The PDK used here is ASAP7 with modified .lib files: the timing, capacitance and power values were changed, while the .lef, .gds and wire RC files are unchanged. All results below are for the modified .lib, and differ from what the original PDK gives.

## src/rtl/lat_pipe_pkg.sv

```systemverilog
// Shared types and helpers for the latency-matching pipe.
package lat_pipe_pkg;

  typedef enum logic {
    LP_IDLE  = 1'b0,
    LP_DRAIN = 1'b1
  } lp_state_t;

  // Width of a latency value able to hold 0..max_delay.
  function automatic int lat_w(input int max_delay);
    return $clog2(max_delay + 1);
  endfunction

endpackage

```

## src/rtl/fixedp_if.sv

```systemverilog
// Clock/reset bundle shared by fixedp datapath blocks.
interface fixedp_if (
  input logic clk,
  input logic reset_l
);

  modport pipe (input clk, input reset_l);

endinterface

```

## src/rtl/lat_match_lane.sv

```systemverilog
// One lane of the latency-matching pipe: valid+data shift register with a
// runtime-selected output tap.
module lat_match_lane #(
  parameter int WIDTH     = 1,
  parameter int MAX_DELAY = 32,
  parameter int LW        = 6
) (
  input  logic             clk,
  input  logic             reset_l,
  input  logic             ce,
  input  logic             flush,
  input  logic             in_valid,
  input  logic [WIDTH-1:0] in_data,
  input  logic [LW-1:0]    lat_cur,
  output logic             out_valid,
  output logic [WIDTH-1:0] out_data,
  output logic             busy
);

  logic [MAX_DELAY-1:0] valid_q;
  logic [MAX_DELAY-1:0] valid_d;
  logic [WIDTH-1:0]     data_q [MAX_DELAY];
  logic [WIDTH-1:0]     data_d [MAX_DELAY];

  // Every stage shifts, including those past the tap, so a later latency
  // increase can never pick up samples left behind by an earlier setting.
  always_comb begin
    valid_d = valid_q;
    data_d  = data_q;
    if (ce) begin
      valid_d[0] = in_valid;
      data_d[0]  = in_data;
      for (int s = 1; s < MAX_DELAY; s++) begin
        valid_d[s] = valid_q[s-1];
        data_d[s]  = data_q[s-1];
      end
    end
    if (flush) begin
      valid_d = '0;
    end
  end

  always_ff @(posedge clk) begin
    if (!reset_l) begin
      valid_q <= '0;
    end else begin
      valid_q <= valid_d;
    end
  end

  // Data is qualified by valid, so it needs no reset.
  always_ff @(posedge clk) begin
    data_q <= data_d;
  end

  always_comb begin
    out_valid = 1'b0;
    out_data  = '0;
    for (int s = 0; s < MAX_DELAY; s++) begin
      if (lat_cur == LW'(s + 1)) begin
        out_valid = valid_q[s];
        out_data  = valid_q[s] ? data_q[s] : '0;
      end
    end
  end

  assign busy = |valid_q;

endmodule

```

## src/rtl/lat_match_pipe.sv

```systemverilog
// Runtime-programmable latency-matching pipe for side-band lanes that travel
// alongside a fixedp operator; holds the latency load FSM.
module lat_match_pipe
  import lat_pipe_pkg::*;
#(
  parameter int WIDTH         = 1,
  parameter int CHANNELS      = 1,
  parameter int MAX_DELAY     = 32,
  parameter int DEFAULT_DELAY = 1
) (
  fixedp_if.pipe                          g,
  input  logic                            ce,
  input  logic                            flush,
  input  logic [CHANNELS-1:0]             i_valid,
  input  logic [CHANNELS*WIDTH-1:0]       i,
  input  logic                            lat_load,
  input  logic [lat_w(MAX_DELAY)-1:0]     lat_req,
  output logic [CHANNELS-1:0]             o_valid,
  output logic [CHANNELS*WIDTH-1:0]       o,
  output logic [lat_w(MAX_DELAY)-1:0]     lat_cur,
  output logic                            lat_ack,
  output logic                            lat_err,
  output logic                            empty
);

  localparam int LW = lat_w(MAX_DELAY);

  lp_state_t       state_q, state_d;
  logic [LW-1:0]   lat_cur_q, lat_cur_d;
  logic [LW-1:0]   pend_q, pend_d;
  logic            ack_q, ack_d;
  logic            err_q, err_d;
  logic            req_legal;
  logic            in_open;
  logic [CHANNELS-1:0] lane_busy;

  assign req_legal = (lat_req != '0) && (lat_req <= LW'(MAX_DELAY));
  // While draining, new samples are refused so the pipe can actually empty.
  assign in_open   = (state_q == LP_IDLE);
  assign empty     = ~|lane_busy;

  for (genvar gi = 0; gi < CHANNELS; gi++) begin : g_lane
    lat_match_lane #(
      .WIDTH     (WIDTH),
      .MAX_DELAY (MAX_DELAY),
      .LW        (LW)
    ) u_lane (
      .clk       (g.clk),
      .reset_l   (g.reset_l),
      .ce        (ce),
      .flush     (flush),
      .in_valid  (i_valid[gi] & in_open),
      .in_data   (i[gi*WIDTH +: WIDTH]),
      .lat_cur   (lat_cur_q),
      .out_valid (o_valid[gi]),
      .out_data  (o[gi*WIDTH +: WIDTH]),
      .busy      (lane_busy[gi])
    );
  end

  always_comb begin
    state_d   = state_q;
    lat_cur_d = lat_cur_q;
    pend_d    = pend_q;
    ack_d     = 1'b0;
    err_d     = 1'b0;
    case (state_q)
      LP_IDLE: begin
        if (lat_load) begin
          if (!req_legal) begin
            err_d = 1'b1;
          end else if (!flush && empty && (i_valid == '0)) begin
            lat_cur_d = lat_req;
            ack_d     = 1'b1;
          end else begin
            // A concurrent flush is taken first; the load lands next cycle.
            pend_d  = lat_req;
            state_d = LP_DRAIN;
          end
        end
      end
      LP_DRAIN: begin
        if (lat_load) begin
          err_d = 1'b1;
        end
        if (empty || flush) begin
          lat_cur_d = pend_q;
          ack_d     = 1'b1;
          state_d   = LP_IDLE;
        end
      end
      default: begin
        state_d = LP_IDLE;
      end
    endcase
  end

  always_ff @(posedge g.clk) begin
    if (!g.reset_l) begin
      state_q   <= LP_IDLE;
      lat_cur_q <= LW'(DEFAULT_DELAY);
      pend_q    <= LW'(DEFAULT_DELAY);
      ack_q     <= 1'b0;
      err_q     <= 1'b0;
    end else begin
      state_q   <= state_d;
      lat_cur_q <= lat_cur_d;
      pend_q    <= pend_d;
      ack_q     <= ack_d;
      err_q     <= err_d;
    end
  end

  assign lat_cur = lat_cur_q;
  assign lat_ack = ack_q;
  assign lat_err = err_q;

endmodule

```

## src/flat_wrapper.sv

```systemverilog
// flat-port wrapper written by rule: the top's interface ports become plain ports
module lat_match_pipe_flat import lat_pipe_pkg::*;
#(
  parameter int WIDTH         = 1,
  parameter int CHANNELS      = 1,
  parameter int MAX_DELAY     = 32,
  parameter int DEFAULT_DELAY = 1
)
  (ce, flush, i_valid, i, lat_load, lat_req, o_valid, o, lat_cur, lat_ack, lat_err, empty, clk, reset_l);
  fixedp_if g_i (.clk(clk), .reset_l(reset_l));
  input  logic ce;
  input  logic flush;
  input  logic [CHANNELS-1:0] i_valid;
  input  logic [CHANNELS*WIDTH-1:0] i;
  input  logic lat_load;
  input  logic [lat_w(MAX_DELAY)-1:0] lat_req;
  output logic [CHANNELS-1:0] o_valid;
  output logic [CHANNELS*WIDTH-1:0] o;
  output logic [lat_w(MAX_DELAY)-1:0] lat_cur;
  output logic lat_ack;
  output logic lat_err;
  output logic empty;
  input wire logic clk;
  input wire logic reset_l;
  lat_match_pipe #(.WIDTH(WIDTH), .CHANNELS(CHANNELS), .MAX_DELAY(MAX_DELAY), .DEFAULT_DELAY(DEFAULT_DELAY)) u_core (.g(g_i), .ce(ce), .flush(flush), .i_valid(i_valid), .i(i), .lat_load(lat_load), .lat_req(lat_req), .o_valid(o_valid), .o(o), .lat_cur(lat_cur), .lat_ack(lat_ack), .lat_err(lat_err), .empty(empty));
endmodule
```

## config.mk

```make
export PLATFORM = asap7
export DESIGN_NAME = lat_match_pipe_flat
export DESIGN_NICKNAME = d
export VERILOG_FILES = /design/src/rtl/lat_pipe_pkg.sv /design/src/rtl/fixedp_if.sv /design/src/rtl/lat_match_lane.sv /design/src/rtl/lat_match_pipe.sv /design/src/flat_wrapper.sv
export SDC_FILE = /design/constraint.sdc
export NUM_CORES = 1
export LEC_CHECK = 0
export BUFFER_PORTS_ARGS = -buffer_cell BUFx2_ASAP7_75t_R
export CAP_MARGIN = 30
export CORE_UTILIZATION = 36
export CORNER = TC
export CTS_CLUSTER_DIAMETER = 20
export DETAILED_ROUTE_END_ITERATION = 7
export MAX_ROUTING_LAYER = M5
export PLACE_DENSITY = 0.6
export SKIP_LAST_GASP = 1
export SYNTH_ARGS = -nofsm -noshare
export SYNTH_HDL_FRONTEND = slang
export SYNTH_SLANG_ARGS = --single-unit
export TC_NLDM_LIB_FILES = /design/modified/asap7sc7p5t_AO_RVT_TT_nldm_211120.lib /design/modified/asap7sc7p5t_INVBUF_RVT_TT_nldm_220122.lib /design/modified/asap7sc7p5t_OA_RVT_TT_nldm_211120.lib /design/modified/asap7sc7p5t_SIMPLE_RVT_TT_nldm_211120.lib /design/modified/asap7sc7p5t_SEQ_RVT_TT_nldm_220123.lib
```

## constraint.sdc

```tcl
# times in ps, capacitances in fF
create_clock -name clk -period 341 [get_ports clk]
set_input_delay 51.15 -clock clk [delete_from_list [all_inputs] [get_ports clk]]
set_output_delay 51.15 -clock clk [all_outputs]
set_load 5 [all_outputs]
```

## asap7_excerpts/config.mk

```make
# Excerpt of asap7/config.mk
# A value set with ?= is a default, which the design's own settings replace.
export DONT_USE_CELLS          = *x1p*_ASAP7* *xp*_ASAP7*
export DONT_USE_CELLS          += SDF* ICG*
export IO_PLACER_H             ?= M4
export IO_PLACER_V             ?= M5
export MIN_ROUTING_LAYER       ?= M2
export MIN_CLK_ROUTING_LAYER   ?= M4
export MAX_ROUTING_LAYER       ?= M7
```

## asap7_excerpts/tech.lef

```lef
# Excerpt of asap7/lef/asap7_tech_1x_201209.lef
LAYER M1
  TYPE ROUTING ;
  DIRECTION VERTICAL ;
  PITCH 0.036 ;
  WIDTH 0.018 ;
END M1
LAYER M2
  TYPE ROUTING ;
  DIRECTION HORIZONTAL ;
  WIDTH 0.018 ;
  PITCH 0.045 0.036 ;
END M2
LAYER M3
  TYPE ROUTING ;
  DIRECTION VERTICAL ;
  PITCH 0.036 ;
  WIDTH 0.018 ;
END M3
LAYER M4
  TYPE ROUTING ;
  DIRECTION HORIZONTAL ;
  PITCH 0.048 ;
  WIDTH 0.024 ;
END M4
LAYER M5
  TYPE ROUTING ;
  DIRECTION VERTICAL ;
  PITCH 0.048 ;
  WIDTH 0.024 ;
END M5
LAYER M6
  TYPE ROUTING ;
  DIRECTION HORIZONTAL ;
  PITCH 0.064 ;
  WIDTH 0.032 ;
END M6
LAYER M7
  TYPE ROUTING ;
  DIRECTION VERTICAL ;
  PITCH 0.064 ;
  WIDTH 0.032 ;
  TYPE ROUTING ;
  DIRECTION VERTICAL ;
END M7
# Excerpt of asap7/lef/asap7sc7p5t_28_R_1x_220121a.lef
SITE asap7sc7p5t
  CLASS CORE ;
  SIZE 0.054 BY 0.270 ;
END asap7sc7p5t
```

## asap7_excerpts/setRC.tcl

```tcl
# Excerpt of asap7/setRC.tcl
# kohm/um and fF/um, for estimates until the routed wires are extracted.
set_layer_rc -layer M2 -resistance 4.62311E-02 -capacitance 1.84542E-01
set_layer_rc -layer M3 -resistance 3.63251E-02 -capacitance 1.53955E-01
set_layer_rc -layer M4 -resistance 2.03083E-02 -capacitance 1.89434E-01
set_layer_rc -layer M5 -resistance 1.93005E-02 -capacitance 1.71593E-01
set_layer_rc -layer M6 -resistance 1.18619E-02 -capacitance 1.76146E-01
set_layer_rc -layer M7 -resistance 1.25311E-02 -capacitance 1.47030E-01
set_wire_rc -signal -resistance 3.23151E-02 -capacitance 1.73323E-01
set_wire_rc -clock -resistance 5.13971E-02 -capacitance 1.44549E-01
```

## asap7_excerpts/modified/cells.lib

```liberty
/* modified .lib: these are not the original PDK's values */
/* Excerpt of the modified library that the flow read. It holds, for a selection of cell families,
   the type with the most total area after synthesis of the first run. Some cells of the worst setup
   path after layout of the first run are included. Delay tables are given for some arcs of that
   path, cut to the rows and columns near its slews and loads. Where several tables fit an arc's
   edges, the slowest sets its delay; tables that set no delay on this path are left out. Further
   tables are examples, with their first few index points only. All files have the units and
   conditions of the first. Other cells, attributes and tables are omitted. */
/* /design/modified/asap7sc7p5t_AO_RVT_TT_nldm_211120.lib (modified) */
library (asap7sc7p5t_AO_RVT_TT_nldm_211120) {
  delay_model : table_lookup;
  capacitive_load_unit (1,ff);
  leakage_power_unit : "1pW";
  time_unit : "1ps";
  voltage_unit : "1V";
  input_threshold_pct_fall : 50;
  input_threshold_pct_rise : 50;
  nom_voltage : 0.7;
  output_threshold_pct_fall : 50;
  output_threshold_pct_rise : 50;
  slew_lower_threshold_pct_fall : 10;
  slew_lower_threshold_pct_rise : 10;
  slew_upper_threshold_pct_fall : 90;
  slew_upper_threshold_pct_rise : 90;
  lu_table_template (delay_template_7x7_x1) {
    variable_1 : input_net_transition;
    variable_2 : total_output_net_capacitance;
  }
  cell (AO21x1_ASAP7_75t_R) {
    area : 0.08748;
    leakage_power () {
      value : 63.0932;
    }
    pin (Y) {
      direction : output;
      function : "(A1 * A2) + (B)";
      timing () {
        related_pin : "A1";
        timing_sense : positive_unate;
        timing_type : combinational;
        cell_fall (delay_template_7x7_x1) {
          index_1 ("5, 10");
          index_2 ("0.72, 1.44, 2.88");
          values ( \
            "12.61, 14.5542, 17.9199", \
            "13.5478, 15.4945, 18.8666" \
          );
        }
      }
    }
    pin (A1) {
      direction : input;
      capacitance : 0.567145;
    }
    pin (A2) {
      direction : input;
      capacitance : 0.58142;
    }
    pin (B) {
      direction : input;
      capacitance : 0.582152;
    }
  }
}
/* /design/modified/asap7sc7p5t_INVBUF_RVT_TT_nldm_220122.lib (modified) */
library (asap7sc7p5t_INVBUF_RVT_TT_nldm_211120) {
  lu_table_template (delay_template_7x7_x1) {
    variable_1 : input_net_transition;
    variable_2 : total_output_net_capacitance;
  }
  cell (BUFx2_ASAP7_75t_R) {
    area : 0.0729;
    leakage_power () {
      value : 109.141;
    }
    pin (Y) {
      direction : output;
      function : "A";
      timing () {
        related_pin : "A";
        timing_sense : positive_unate;
        timing_type : combinational;
        cell_rise (delay_template_7x7_x1) {
          index_1 ("5, 10, 20, 40");
          index_2 ("1.44, 2.88, 5.76, 11.52");
          values ( \
            "11.1404, 13.3216, 17.252, 24.7766", \
            "12.3098, 14.4451, 18.4476, 25.9275", \
            "14.435, 16.5847, 20.4978, 27.9759", \
            "17.9589, 20.176, 24.1299, 31.64" \
          );
        }
      }
    }
    pin (A) {
      direction : input;
      capacitance : 0.539622;
    }
  }
  cell (INVx1_ASAP7_75t_R) {
    area : 0.04374;
    leakage_power () {
      value : 21.9983;
    }
    pin (Y) {
      direction : output;
      function : "!A";
      timing () {
        related_pin : "A";
        timing_sense : negative_unate;
        timing_type : combinational;
        cell_rise (delay_template_7x7_x1) {
          index_1 ("40, 80, 160");
          index_2 ("2.88, 5.76");
          values ( \
            "16.9417, 23.9771", \
            "23.2444, 32.5918", \
            "31.8366, 44.8625" \
          );
        }
      }
    }
    pin (A) {
      direction : input;
      capacitance : 0.595131;
    }
  }
}
/* /design/modified/asap7sc7p5t_OA_RVT_TT_nldm_211120.lib (modified) */
library (asap7sc7p5t_OA_RVT_TT_nldm_211120) {
  lu_table_template (delay_template_7x7_x1) {
    variable_1 : input_net_transition;
    variable_2 : total_output_net_capacitance;
  }
  power_lut_template (power_template_7x7_x1) {
    variable_1 : input_transition_time;
    variable_2 : total_output_net_capacitance;
  }
  cell (OA211x2_ASAP7_75t_R) {
    area : 0.11664;
    leakage_power () {
      value : 126.757;
    }
    pin (Y) {
      direction : output;
      function : "(A1 * B * C) + (A2 * B * C)";
      timing () {
        related_pin : "B";
        timing_sense : positive_unate;
        timing_type : combinational;
        when : "(A1 * A2 * C)";
        cell_fall (delay_template_7x7_x1) {
          index_1 ("5, 10, 20");
          index_2 ("1.44, 2.88");
          values ( \
            "30.5283, 34.0162", \
            "32.0468, 35.5639", \
            "34.9181, 38.4183" \
          );
        }
      }
      internal_power () {
        related_pin : "C";
        when : "(!A1 * A2 * B)";
        rise_power (power_template_7x7_x1) {
          index_1 ("5, 10, 20");
          index_2 ("1.44, 2.88");
          values ( \
            "0.147785, 0.15264", \
            "0.146237, 0.151201", \
            "0.145135, 0.149718" \
          );
        }
      }
    }
    pin (A1) {
      direction : input;
      capacitance : 0.536901;
    }
    pin (A2) {
      direction : input;
      capacitance : 0.568599;
    }
    pin (B) {
      direction : input;
      capacitance : 0.433193;
    }
    pin (C) {
      direction : input;
      capacitance : 0.444899;
    }
  }
}
/* /design/modified/asap7sc7p5t_SIMPLE_RVT_TT_nldm_211120.lib (modified) */
library (asap7sc7p5t_SIMPLE_RVT_TT_nldm_211120) {
  lu_table_template (delay_template_7x7_x1) {
    variable_1 : input_net_transition;
    variable_2 : total_output_net_capacitance;
  }
  power_lut_template (power_template_7x7_x1) {
    variable_1 : input_transition_time;
    variable_2 : total_output_net_capacitance;
  }
  cell (AND4x1_ASAP7_75t_R) {
    area : 0.10206;
    leakage_power () {
      value : 62.6469;
    }
    pin (Y) {
      direction : output;
      function : "(A * B * C * D)";
      timing () {
        related_pin : "A";
        timing_sense : positive_unate;
        timing_type : combinational;
        cell_rise (delay_template_7x7_x1) {
          index_1 ("5, 10");
          index_2 ("0.72, 1.44");
          values ( \
            "13.2081, 15.2769", \
            "13.7742, 15.8607" \
          );
        }
      }
    }
    pin (A) {
      direction : input;
      capacitance : 0.749221;
    }
    pin (B) {
      direction : input;
      capacitance : 0.696176;
    }
    pin (C) {
      direction : input;
      capacitance : 0.692123;
    }
    pin (D) {
      direction : input;
      capacitance : 0.715402;
    }
  }
  cell (NAND2x1_ASAP7_75t_R) {
    area : 0.08748;
    leakage_power () {
      value : 39.2313;
    }
    pin (Y) {
      direction : output;
      function : "(!A) + (!B)";
      internal_power () {
        related_pin : "B";
        rise_power (power_template_7x7_x1) {
          index_1 ("5, 10, 20");
          index_2 ("0.72, 1.44, 2.88");
          values ( \
            "0.145421, 0.151206, 0.155891", \
            "0.1397, 0.144233, 0.149475", \
            "0.134041, 0.137489, 0.142713" \
          );
        }
      }
    }
    pin (A) {
      direction : input;
      capacitance : 1.02979;
    }
    pin (B) {
      direction : input;
      capacitance : 1.02994;
    }
  }
  cell (NAND3x1_ASAP7_75t_R) {
    area : 0.16038;
    pin (Y) {
      direction : output;
      function : "(!A) + (!B) + (!C)";
      timing () {
        related_pin : "B";
        timing_sense : negative_unate;
        timing_type : combinational;
        cell_rise (delay_template_7x7_x1) {
          index_1 ("10, 20, 40");
          index_2 ("0.72, 1.44");
          values ( \
            "9.06893, 11.0453", \
            "11.4018, 13.3881", \
            "15.3431, 17.8578" \
          );
        }
      }
    }
    pin (A) {
      direction : input;
      capacitance : 1.34532;
    }
    pin (B) {
      direction : input;
      capacitance : 1.31074;
    }
    pin (C) {
      direction : input;
      capacitance : 1.25632;
    }
  }
  cell (NOR2x1_ASAP7_75t_R) {
    area : 0.08748;
    leakage_power () {
      value : 36.1076;
    }
    pin (Y) {
      direction : output;
      function : "(!A * !B)";
      timing () {
        related_pin : "A";
        timing_sense : negative_unate;
        timing_type : combinational;
        cell_rise (delay_template_7x7_x1) {
          index_1 ("5, 10, 20");
          index_2 ("0.72, 1.44, 2.88");
          values ( \
            "7.69181, 10.017, 14.5977", \
            "8.93795, 11.2815, 15.886", \
            "10.9165, 13.5242, 18.1535" \
          );
        }
      }
    }
    pin (A) {
      direction : input;
      capacitance : 1.13154;
    }
    pin (B) {
      direction : input;
      capacitance : 1.14941;
    }
  }
  cell (OR4x1_ASAP7_75t_R) {
    area : 0.10206;
    leakage_power () {
      value : 47.0783;
    }
    pin (Y) {
      direction : output;
      function : "(A) + (B) + (C) + (D)";
      timing () {
        related_pin : "A";
        timing_sense : positive_unate;
        timing_type : combinational;
        cell_rise (delay_template_7x7_x1) {
          index_1 ("5, 10, 20");
          index_2 ("0.72, 1.44, 2.88");
          values ( \
            "6.61328, 8.11548, 10.9687", \
            "7.44379, 8.93887, 11.7948", \
            "8.87209, 10.3681, 13.2277" \
          );
        }
      }
    }
    pin (A) {
      direction : input;
      capacitance : 0.560404;
    }
    pin (B) {
      direction : input;
      capacitance : 0.518744;
    }
    pin (C) {
      direction : input;
      capacitance : 0.51491;
    }
    pin (D) {
      direction : input;
      capacitance : 0.533198;
    }
  }
  cell (XOR2x2_ASAP7_75t_R) {
    area : 0.16038;
    leakage_power () {
      value : 212.973;
    }
    pin (Y) {
      direction : output;
      function : "(A * !B) + (!A * B)";
      timing () {
        related_pin : "A";
        timing_sense : positive_unate;
        timing_type : combinational;
        when : "!B";
        cell_rise (delay_template_7x7_x1) {
          index_1 ("5, 10");
          index_2 ("1.44, 2.88, 5.76");
          values ( \
            "12.9905, 15.1936, 18.9694", \
            "13.6708, 15.8724, 19.6481" \
          );
        }
      }
    }
    pin (A) {
      direction : input;
      capacitance : 1.2063;
    }
    pin (B) {
      direction : input;
      capacitance : 1.27336;
    }
  }
}
/* /design/modified/asap7sc7p5t_SEQ_RVT_TT_nldm_220123.lib (modified) */
library (asap7sc7p5t_SEQ_RVT_TT_nldm_220123) {
  lu_table_template (delay_template_7x7) {
    variable_1 : input_net_transition;
    variable_2 : total_output_net_capacitance;
  }
  power_lut_template (passive_power_template_7x1) {
    variable_1 : input_transition_time;
  }
  cell (DFFHQNx1_ASAP7_75t_R) {
    area : 0.2916;
    leakage_power () {
      value : 158.519;
    }
    pin (QN) {
      direction : output;
      function : "IQN";
      timing () {
        related_pin : "CLK";
        timing_sense : non_unate;
        timing_type : rising_edge;
        cell_fall (delay_template_7x7) {
          index_1 ("10, 20");
          index_2 ("5.76, 11.52");
          values ( \
            "58.4878, 74.989", \
            "61.1073, 77.6142" \
          );
        }
      }
    }
    pin (CLK) {
      direction : input;
      capacitance : 0.636146;
      internal_power () {
        when : "(!D * !QN)";
        fall_power (passive_power_template_7x1) {
          index_1 ("5, 10, 20");
          values ( \
            "0.384471, 0.382171, 0.378219" \
          );
        }
      }
    }
    pin (D) {
      direction : input;
      capacitance : 0.748821;
    }
    ff (IQN,IQNN) {
      clocked_on : "CLK";
      next_state : "!D";
    }
  }
}
```

(results with the modified .lib)
## Use of the excerpt's cells after synthesis of the first run

Cells by type:

| cell | number | area (sq um) |
|---|---|---|
| DFFHQNx1 | 79 | 23.036 |
| NAND2x1 | 82 | 7.173 |
| OA211x2 | 46 | 5.365 |
| INVx1 | 42 | 1.837 |
| OR4x1 | 18 | 1.837 |
| BUFx2 | 24 | 1.750 |
| AND4x1 | 8 | 0.816 |
| NOR2x1 | 9 | 0.787 |
| AO21x1 | 6 | 0.525 |
| NAND3x1 | 3 | 0.481 |
| XOR2x2 | 1 | 0.160 |
| other types (14) | 104 | 11.095 |
| total | 422 | 54.865 |

## Worst setup path after layout of the first run, arc by arc

Extracted parasitics: loads include the wires, and delays are computed at the effective capacitance, not at the whole load.

- Path type: reg-to-output
- Launch clock arrival: 41.6 ps

Arcs:

| cell | arc | edges | input wire delay (ps) | input slew (ps) | fanout | load capacitance (fF) | arc delay (ps) | output arrival (ps) |
|---|---|---|---|---|---|---|---|---|
| DFFHQNx1 | CLK to QN | rise to fall | 0.0 | 18.9 | 8 | 7.09 | 64.2 | 105.8 |
| INVx1 | A to Y | fall to rise | 0.9 | 51.4 | 6 | 4.53 | 23.0 | 129.7 |
| NAND2x1 | B to Y | rise to fall | 0.4 | 30.9 | 7 | 5.33 | 18.0 | 148.0 |
| OA22x2 | A2 to Y | fall to fall | 1.0 | 29.3 | 1 | 0.67 | 26.2 | 175.2 |
| AO21x1 | A1 to Y | fall to fall | 0.0 | 8.3 | 1 | 1.34 | 14.8 | 190.1 |
| OA211x2 | B to Y | fall to fall | 0.2 | 9.1 | 1 | 1.37 | 31.6 | 221.9 |
| NAND3x1 | B to Y | fall to rise | 0.1 | 13.1 | 1 | 1.00 | 10.5 | 232.5 |
| BUFx2 | A to Y | rise to rise | 0.1 | 13.7 | 1 | 5.10 | 18.0 | 250.7 |

- Data arrival time: 251.2 ps
- Required time: 289.9 ps
- Setup slack: 38.7 ps

(results with the modified .lib)
==> flow_summary.json, run 1 <==
{
  "outcome": "finished, final reports clean",
  "intPower_uw": 360,
  "cts-htree-levels": 3,
  "grt_pass1_vias": 3531,
  "placed_cell_area_sq_um": 57.3,
  "grt_pass1_wl_microns": 1790,
  "core_sq_um": 150,
  "root_buffer": "BUFx4",
  "cts_setup_buffers": 0,
  "path_delay_family": "compound AO/OA/AOI/OAI gates",
  "crit_type": "reg2out",
  "slew_violations": 0,
  "synth_cells": 422,
  "r2r_end": "u_core.lat_cur[2]",
  "cts.clk_slew.worst_paths_ps": 20,
  "cp_num_buf_inv": 2,
  "cts-buffers-inserted": 9,
  "final_common_cell": "NAND2x1",
  "finClkSkew_ps": 3.05,
  "r2r_setup_slack_ps": 119,
  "regArea_sq_um": 23.0,
  "finalCriticalPeriod_ps": 302,
  "syn_to_final_growth_pct": 10.2,
  "start_util_pct": 36.7,
  "path_depth": 7,
  "antenna_cells": 0,
  "holdBufCountCts": 0,
  "wl_m4_microns": 73,
  "endpoint": "o_valid",
  "crit_path_start_kind": "register",
  "vias_per_cell": 7.32,
  "r2r-start": "u_core.g_lane[0].u_lane.valid_q[0]",
  "die_h_microns": 14.3,
  "worst_pin_slew_ps": 146,
  "cp_cell_sequence": "INVx1 > NAND2x1 > OA22x2 > AO21x1 > OA211x2 > NAND3x1 > BUFx2",
  "p_sw_share_pct": 35.6,
  "grt_max_degree": 68,
  "ir_drop_mv": 2.09,
  "topRoutingLayerUsed": "M5",
  "hold_viol": 0,
  "maxSlewHeadroom_pct": 54.5,
  "ios": 24,
  "wl_per_cell_microns": 2.15,
  "mostFrequentLayoutCells": "NAND2x1 (82), DFFHQNx1 (79), OA211x2 (46)",
  "clock.fmax_ghz": 3.31,
  "die_w_microns": 14.3,
  "drv_cap": 0,
  "p_comb_share_pct": 15.7,
  "p_seq_share_pct": 42.2,
  "switching_power_uw": 199,
  "rsz0062_at_grt": "no",
  "drive_gt1_share_pct": 35.0,
  "synth_simple_gate_area_share_pct": 27.9,
  "clockBufferDepth": 2,
  "yosysUniqueCellTypes": 25,
  "synthAdderAreaFrac_pct": 0,
  "ant_nets": 0,
  "rows": 45,
  "drt-m2-wl_microns": 471,
  "cpMaxStageDelayCell": "DFFHQNx1",
  "die-area_sq_um": 206,
  "power.total_uw": 559,
  "drt_iter0_markers": 83,
  "end_kind": "primary output",
  "timing.setup.tns_ps": 0,
  "setup_viol": 0,
  "dp_hpwl_microns": 821,
  "startpoint": "u_core.lat_cur[1]",
  "cp.required_ps": 290,
  "drt-pass1-iter-count": 4,
  "r2r_cells": 6,
  "num-fill-cells": 739,
  "synth_compound_area_share_pct": 22.7,
  "vias": 3860,
  "clk_latency_ps": 43,
  "placed_cells": 510,
  "hold_class": "in2reg",
  "p_leak_nw": 36.8,
  "clockPowerShare_pct": 42.0,
  "ys_seq_area_share_pct": 42.0,
  "wl_microns": 1130,
  "synth_nets": 435,
  "wl_m3_microns": 555,
  "stdcell_count": 527,
  "critical_path.max_fanout": 8,
  "cts_repair_resize_count": 0,
  "place.port_buffers": 23,
  "gp_congestion": 0.701,
  "drcViolationCount": 0,
  "p_per_area_nw_per_um2": 9250,
  "final_nets": 445,
  "syn_area_sq_um": 54.9,
  "synth_area_per_cell_sq_um": 0.130,
  "cts_num_sinks": 79,
  "fin_area_sq_um": 60.4,
  "synthXorXnorAreaFrac_pct": 0.292,
  "gr-total-overflow": 0,
  "crit_arrival_ps": 251,
  "multi_input_area_sq_um": 27.9,
  "yosys_register_bits": 79,
  "yosys_warnings": 1,
  "cpPeakStageDelay_ps": 64,
  "cts_tree": "built",
  "synth_comb_area_leader": "simple AND/OR/NAND/NOR gates",
  "track_usage_pct": 8.82,
  "period_share_pct": 88.7
}
area by class of cell:
class / count / share of cell area (%)
clock inverters: 2 / 0.724
inverters: 42 / 3.04
repair buffers: 26 / 3.59
well taps: 90 / 4.34
clock buffers: 14 / 3.98
flip-flops and latches: 79 / 38.1
multi-input cells: 274 / 46.2
cells in the mapped netlist (all sizes together):
cell | count | area (sq um)
OA21 | 39 | 3.98
OA22 | 8 | 1.17
XOR2 | 1 | 0.160
NAND3 | 3 | 0.481
OA33 | 7 | 1.02
OR2 | 5 | 0.437
BUF | 27 | 2.07
AND4 | 9 | 0.933
NAND2 | 82 | 7.17
AOI21 | 2 | 0.233
NOR2 | 9 | 0.787
OA211 | 46 | 5.37
INV | 42 | 1.84
AO21 | 6 | 0.525
OA222 | 1 | 0.175
OR5 | 5 | 0.583
DFFHQN | 79 | 23.0
OR3 | 17 | 1.49
AND5 | 6 | 0.700
OR4 | 18 | 1.84
AND3 | 7 | 0.612
AND2 | 3 | 0.262
logic make-up after synthesis:
| group | Yosys count |
|---|---|
| AND/OR/NAND/NOR | 164 |
| flip-flops | 79 |
| buffers and inverters | 69 |
| AO/OA/AOI/OAI | 109 |
| XOR/XNOR | 1 |
power by group through the flow:
stage,Clock (mW),Combinational (mW),Sequential (mW)
3_5_place_dp,0,0.0867,0.243
6_report,0.235,0.0879,0.236
2_1_floorplan,0,0.0802,0.235
4_1_cts,0.238,0.0871,0.236
3_3_place_gp,0,0.0856,0.243
5_1_grt,0.246,0.0926,0.238
how the worst min path moves through the flow:
| stage | from | endpoint | slack, ps | cells past startpoint |
|---|---|---|---|---|
| final | lat_load | u_core.lat_err | 16 | 2 |
| after global routing | lat_load | u_core.lat_err | 13 | 2 |
| after CTS | lat_load | u_core.lat_err | 14 | 2 |
| after detailed placement | u_core.g_lane[0].u_lane.data_q[30] | u_core.g_lane[0].u_lane.data_q[30] | 44 | 1 |
| after global placement | u_core.g_lane[0].u_lane.data_q[30] | u_core.g_lane[0].u_lane.data_q[30] | 43 | 1 |
| after floorplan | u_core.g_lane[0].u_lane.data_q[30] | u_core.g_lane[0].u_lane.data_q[30] | 41 | 1 |
layer usage:
layer  vias to the layer above  global-route usage (%)
M4                          44                    2.11
M5                           0                    2.20
M3                         178                    13.3
M7                           -                       -
M2                        2117                    15.5
M1                        1521                       -
M6                           0                       -
registers in the layout (all words and copies together), names as in the netlist:
register	cells
u_core.g_lane.u_lane.data_q	32
u_core.g_lane.u_lane.valid_q	32
u_core.lat_err	1
u_core.lat_ack	1
u_core.lat_cur	6
u_core.pend_q	6
u_core.state_q	1
worst register-to-register path: stages (launching register included):
cell and delay (ps):
DFFHQNx1 61, AND4x1 19, AND5x1 21, AND4x2 21
OA22x2 41, OA211x2 33, OA21x2 19
stage by stage:
step | setup slack (ps) | util [%] | hold WS, ps
2_1_floorplan | 106 | - | 41.3
6_report | 38.7 | 40.4 | 15.8
4_1_cts | 38.6 | 40.2 | 14.2
3_3_place_gp | 90.7 | 38.3 | 43.5
5_1_grt | 31.6 | 40.4 | 12.6
3_5_place_dp | 87.4 | 38.3 | 43.6
No activity file was read; power rests on OpenSTA's default activity.
==> run 2: changes to the inputs <==
BUFFER_PORTS_ARGS = unset   (was -buffer_cell BUFx2_ASAP7_75t_R)
DONT_BUFFER_PORTS = 1   (was unset)
PLACE_DENSITY = 0.59   (was 0.6)
(results with the modified .lib)
==> run 2 against run 1 <==
Net effect: critical path type unchanged; utilization down 1.4 points; critical endpoint unchanged; highest routed layer unchanged; worst setup slack lost 10 ps; flip-flop and latch count unchanged; clock skew grew 0.48 ps; clock-buffer cell count shrank 3.
==> flow_summary.json, run 2 (synthesis gave the netlist of run 1 again) <==
{
  "rows": 45,
  "ir_drop_mv": 2.57,
  "gr-total-overflow": 0,
  "finalCriticalPeriod_ps": 313,
  "ant_nets": 0,
  "gp_congestion": 0.688,
  "drt-pass1-iter-count": 4,
  "end_kind": "primary output",
  "r2r_cells": 6,
  "clock.fmax_ghz": 3.20,
  "start_util_pct": 36.7,
  "holdBufCountCts": 0,
  "p_per_area_nw_per_um2": 9120,
  "min_from": "reset_l",
  "grt_max_degree": 69,
  "die_h_microns": 14.3,
  "cts-htree-levels": 3,
  "grt_pass1_vias": 3389,
  "cpPeakStageDelay_ps": 65,
  "hold_viol": 0,
  "worst_pin_slew_ps": 147,
  "hold_class": "in2reg",
  "p_leak_nw": 34.1,
  "crit_path_start_kind": "register",
  "grt_pass1_wl_microns": 1770,
  "drt-m2-wl_microns": 449,
  "cts_setup_buffers": 0,
  "hold-path-endpoint": "u_core.lat_err",
  "cts-buffers-inserted": 9,
  "crit_arrival_ps": 261,
  "wl_per_cell_microns": 2.24,
  "core_sq_um": 150,
  "cts.clk_slew.worst_paths_ps": 22,
  "ios": 24,
  "r2r_setup_slack_ps": 109,
  "cp.required_ps": 290,
  "cp_cell_sequence": "INVx1 > NAND2x1 > OA22x2 > AO21x1 > OA211x2 > NAND3x1",
  "outcome": "finished, final reports clean",
  "track_usage_pct": 8.78,
  "hold_depth": 1,
  "fin_ws_ps": 28.4,
  "cpMaxStageDelayCell": "DFFHQNx1",
  "wl_microns": 1130,
  "period_share_pct": 91.7,
  "rsz0062_at_grt": "no",
  "die_w_microns": 14.3,
  "maxSlewHeadroom_pct": 54.0,
  "clk_latency_ps": 44,
  "cp_num_buf_inv": 1,
  "dp_hpwl_microns": 811,
  "critical_path.max_fanout": 8,
  "vias": 3762,
  "final_common_cell": "NAND2x1",
  "slew_violations": 0,
  "clockBufferDepth": 2,
  "setup_viol": 0,
  "topRoutingLayerUsed": "M5",
  "pre_cts_ws_ps": 80.4,
  "die-area_sq_um": 206,
  "drive_gt1_share_pct": 31.2,
  "place.port_buffers": 0,
  "cts_repair_resize_count": 0,
  "final_util_pct": 39.0,
  "drt_iter0_markers": 134,
  "cts_num_sinks": 79,
  "antenna_cells": 0,
  "r2r_end": "u_core.lat_cur[1]",
  "biggestRegsByFlops": "u_core.g_lane.u_lane.data_q: 32 flops, u_core.g_lane.u_lane.valid_q: 32 flops",
  "r2r-start": "u_core.g_lane[0].u_lane.valid_q[0]",
  "syn_to_final_growth_pct": 6.40,
  "mostFrequentLayoutCells": "NAND2x1 (82), DFFHQNx1 (79), OA211x2 (46)",
  "drcViolationCount": 0,
  "placed_cells": 486,
  "fin_area_sq_um": 58.4,
  "final_nets": 421,
  "crit_type": "reg2out",
  "finClkSkew_ps": 3.53,
  "wl_m4_microns": 91,
  "drv_cap": 0,
  "placed_cell_area_sq_um": 55.6,
  "stdcell_count": 503,
  "cts_tree": "built",
  "path_delay_family": "compound AO/OA/AOI/OAI gates",
  "vias_per_cell": 7.48,
  "wl_m3_microns": 537,
  "root_buffer": "BUFx4",
  "timing.setup.tns_ps": 0
}
run 2: per-stage QoR:
step                total power [mW]  hold slack [ps]
floorplan                      0.315             41.3
finish                         0.532             3.32
CTS                            0.535             1.30
global placement               0.318             43.6
global route                   0.549             1.01
detailed placement             0.319             43.7
run 2: worst reg2reg max path, delay by kind of cell (launching register included):
family | cells | stage delay, ps
AO/OA/AOI/OAI | 3 | 97
AND/OR/NAND/NOR | 3 | 67
flip-flops | 1 | 60
run 2: worst max path at each step:
stage                                 start      end  slack, ps  depth (start not counted)
after CTS                 u_core.lat_cur[1]  o_valid         30                          6
after global routing      u_core.lat_cur[1]  o_valid         21                          6
after global placement    u_core.lat_cur[1]  o_valid         84                          6
after detailed placement  u_core.lat_cur[1]  o_valid         80                          6
after floorplan           u_core.lat_cur[0]        o        106                          8
final                     u_core.lat_cur[1]  o_valid         28                          6
run 2: power breakdown:
| group | total (mW) | switching, mW | internal (mW) |
|---|---|---|---|
| Sequential | 0.236 | 0.0275 | 0.209 |
| Clock | 0.220 | 0.128 | 0.0916 |
| Combinational | 0.0767 | 0.0436 | 0.0331 |
| Total | 0.532 | 0.199 | 0.333 |
run 2: area by class of cell:
cell class / count / area [sq um]
clock buffer: 11 / 1.79
fill: 702 / 91.2
timing repair buffer: 2 / 0.219
inverter: 42 / 1.84
tap: 90 / 2.62
multi-input combinational: 274 / 27.9
sequential: 79 / 23.0
clock inverter: 5 / 0.948
run 2: metal layers:
metal / GRT usage [%] / up-vias
M1: - / 1473
M2: 15.3 / 2054
M3: 12.8 / 196
M4: 2.61 / 39
M5: 2.40 / 0
M6: - / 0
M7: - / -
==> run 3: changes to the inputs <==
BUFFER_PORTS_ARGS = -buffer_cell BUFx2_ASAP7_75t_R   (was unset)
DONT_BUFFER_PORTS = unset   (was 1)
PLACE_DENSITY = 0.6   (was 0.59)
clock period = 360 ps   (was 341 ps; I/O delays follow)
(results with the modified .lib)
==> run 3 against run 2 <==
Net effect: final cell count up 4.8%; cell area up 2.0%; sequential share of layout area is 0.77 points lower; worst setup slack improved by 25 ps; critical path type unchanged; largest power group unchanged.
==> flow_summary.json, run 3 (synthesis gave the netlist of run 1 again) <==
{
  "p_seq_share_pct": 45.6,
  "cts-htree-levels": 3,
  "p_sw_share_pct": 38.7,
  "cts.clk_slew.worst_paths_ps": 20,
  "placed_cells": 511,
  "maxSlewHeadroom_pct": 55.1,
  "grt_pass1_vias": 3469,
  "holdBufCountCts": 0,
  "wl_microns": 1130,
  "biggestRegsByFlops": "u_core.g_lane.u_lane.data_q: 32 flops, u_core.g_lane.u_lane.valid_q: 32 flops",
  "cts-buffers-inserted": 9,
  "antenna_cells": 0,
  "stdcell_count": 527,
  "crit_type": "reg2out",
  "p_comb_share_pct": 16.9,
  "clockBufferDepth": 2,
  "period_share_pct": 85.2,
  "grt_pass1_wl_microns": 1790,
  "setup_viol": 0,
  "final_nets": 445,
  "dp_hpwl_microns": 835,
  "drcViolationCount": 0,
  "cp_cell_sequence": "NAND2x1 > OR5x1 > OA22x2 > OA211x2 > AND4x1 > NAND3x1 > BUFx2",
  "end_kind": "primary output",
  "crit_arrival_ps": 253,
  "die_w_microns": 14.3,
  "cts_num_sinks": 79,
  "hold_viol": 0,
  "outcome": "finished, final reports clean",
  "switching_power_uw": 190,
  "gp_congestion": 0.741,
  "cpPeakStageDelay_ps": 68,
  "slew_violations": 0,
  "rows": 45,
  "power.total_uw": 490,
  "grt_max_degree": 41,
  "drv_cap": 0,
  "track_usage_pct": 8.87,
  "place.port_buffers": 23,
  "cp_num_buf_inv": 1,
  "gr-total-overflow": 0,
  "drive_gt1_share_pct": 35.0,
  "final_common_cell": "NAND2x1",
  "cts_setup_buffers": 0,
  "drt-pass1-iter-count": 4,
  "finalCriticalPeriod_ps": 307,
  "wl_per_cell_microns": 2.14,
  "ant_nets": 0,
  "crit_path_start_kind": "register",
  "hold_class": "in2reg",
  "intPower_uw": 300,
  "ir_drop_mv": 2.49,
  "ios": 24,
  "rsz0062_at_grt": "no",
  "die-area_sq_um": 206,
  "clockPowerShare_pct": 37.5,
  "core_sq_um": 150,
  "die_h_microns": 14.3,
  "cp.required_ps": 306,
  "finClkSkew_ps": 3.50,
  "cts_repair_resize_count": 0,
  "root_buffer": "BUFx4",
  "syn_to_final_growth_pct": 8.53,
  "drt_iter0_markers": 140,
  "start_util_pct": 36.7,
  "final_util_pct": 39.8,
  "vias": 3874,
  "p_per_area_nw_per_um2": 8230,
  "path_delay_family": "simple AND/OR/NAND/NOR gates",
  "clock.fmax_ghz": 3.26,
  "mostFrequentLayoutCells": "NAND2x1 (82), DFFHQNx1 (79), OA211x2 (46)",
  "whs_ps": 18.5,
  "cts_tree": "built",
  "worst_pin_slew_ps": 144,
  "timing.setup.tns_ps": 0,
  "critical_path.max_fanout": 9,
  "p_leak_nw": 35.4,
  "vias_per_cell": 7.35,
  "clk_latency_ps": 43,
  "cpMaxStageDelayCell": "DFFHQNx1"
}
## run 3: power groups by stage
stage	clock (mW)	combinational, mW	sequential, mW
floorplan	0	0.0760	0.223
global placement	0	0.0817	0.230
detailed placement	0	0.0826	0.230
CTS	0.187	0.0829	0.224
global route	0.194	0.0872	0.225
finish	0.184	0.0829	0.223
## run 3: routing by layer
metal | global-route usage [%] | routed length (microns)
M6 | - | 0
M3 | 13.0 | 549
M7 | - | 0
M2 | 15.3 | 442
M4 | 2.19 | 92
M5 | 3.01 | 44
## run 3: final timing paths
| check | slack [ps] | depth (start not counted) | to | from |
|---|---|---|---|---|
| worst max register to register | 136 | 6 | u_core.lat_cur[1] | u_core.g_lane[0].u_lane.valid_q[0] |
| worst min register to register | 43 | 1 | u_core.g_lane[0].u_lane.data_q[30] | u_core.g_lane[0].u_lane.data_q[30] |
| worst min-delay path | 19 | 2 | u_core.lat_err | lat_load |
| worst max-delay path | 53 | 7 | o | u_core.lat_cur[0] |
## run 3: area by class of cell
cell class                      instances  area (sq um)
Fill cell                             689          90.0
Clock inverter                          5         0.656
Inverter                               42          1.84
Multi-Input combinational cell        274          27.9
Sequential cell                        79          23.0
Clock buffer                           11          1.47
Tap cell                               90          2.62
Timing Repair Buffer                   26          2.00
## run 3: metrics by stage
step	instance area, sq um	setup slack, ps
6_report	59.5	53.4
5_1_grt	59.5	46.9
4_1_cts	59.5	54.3
3_5_place_dp	57.4	104
3_3_place_gp	57.4	107
2_1_floorplan	54.9	122
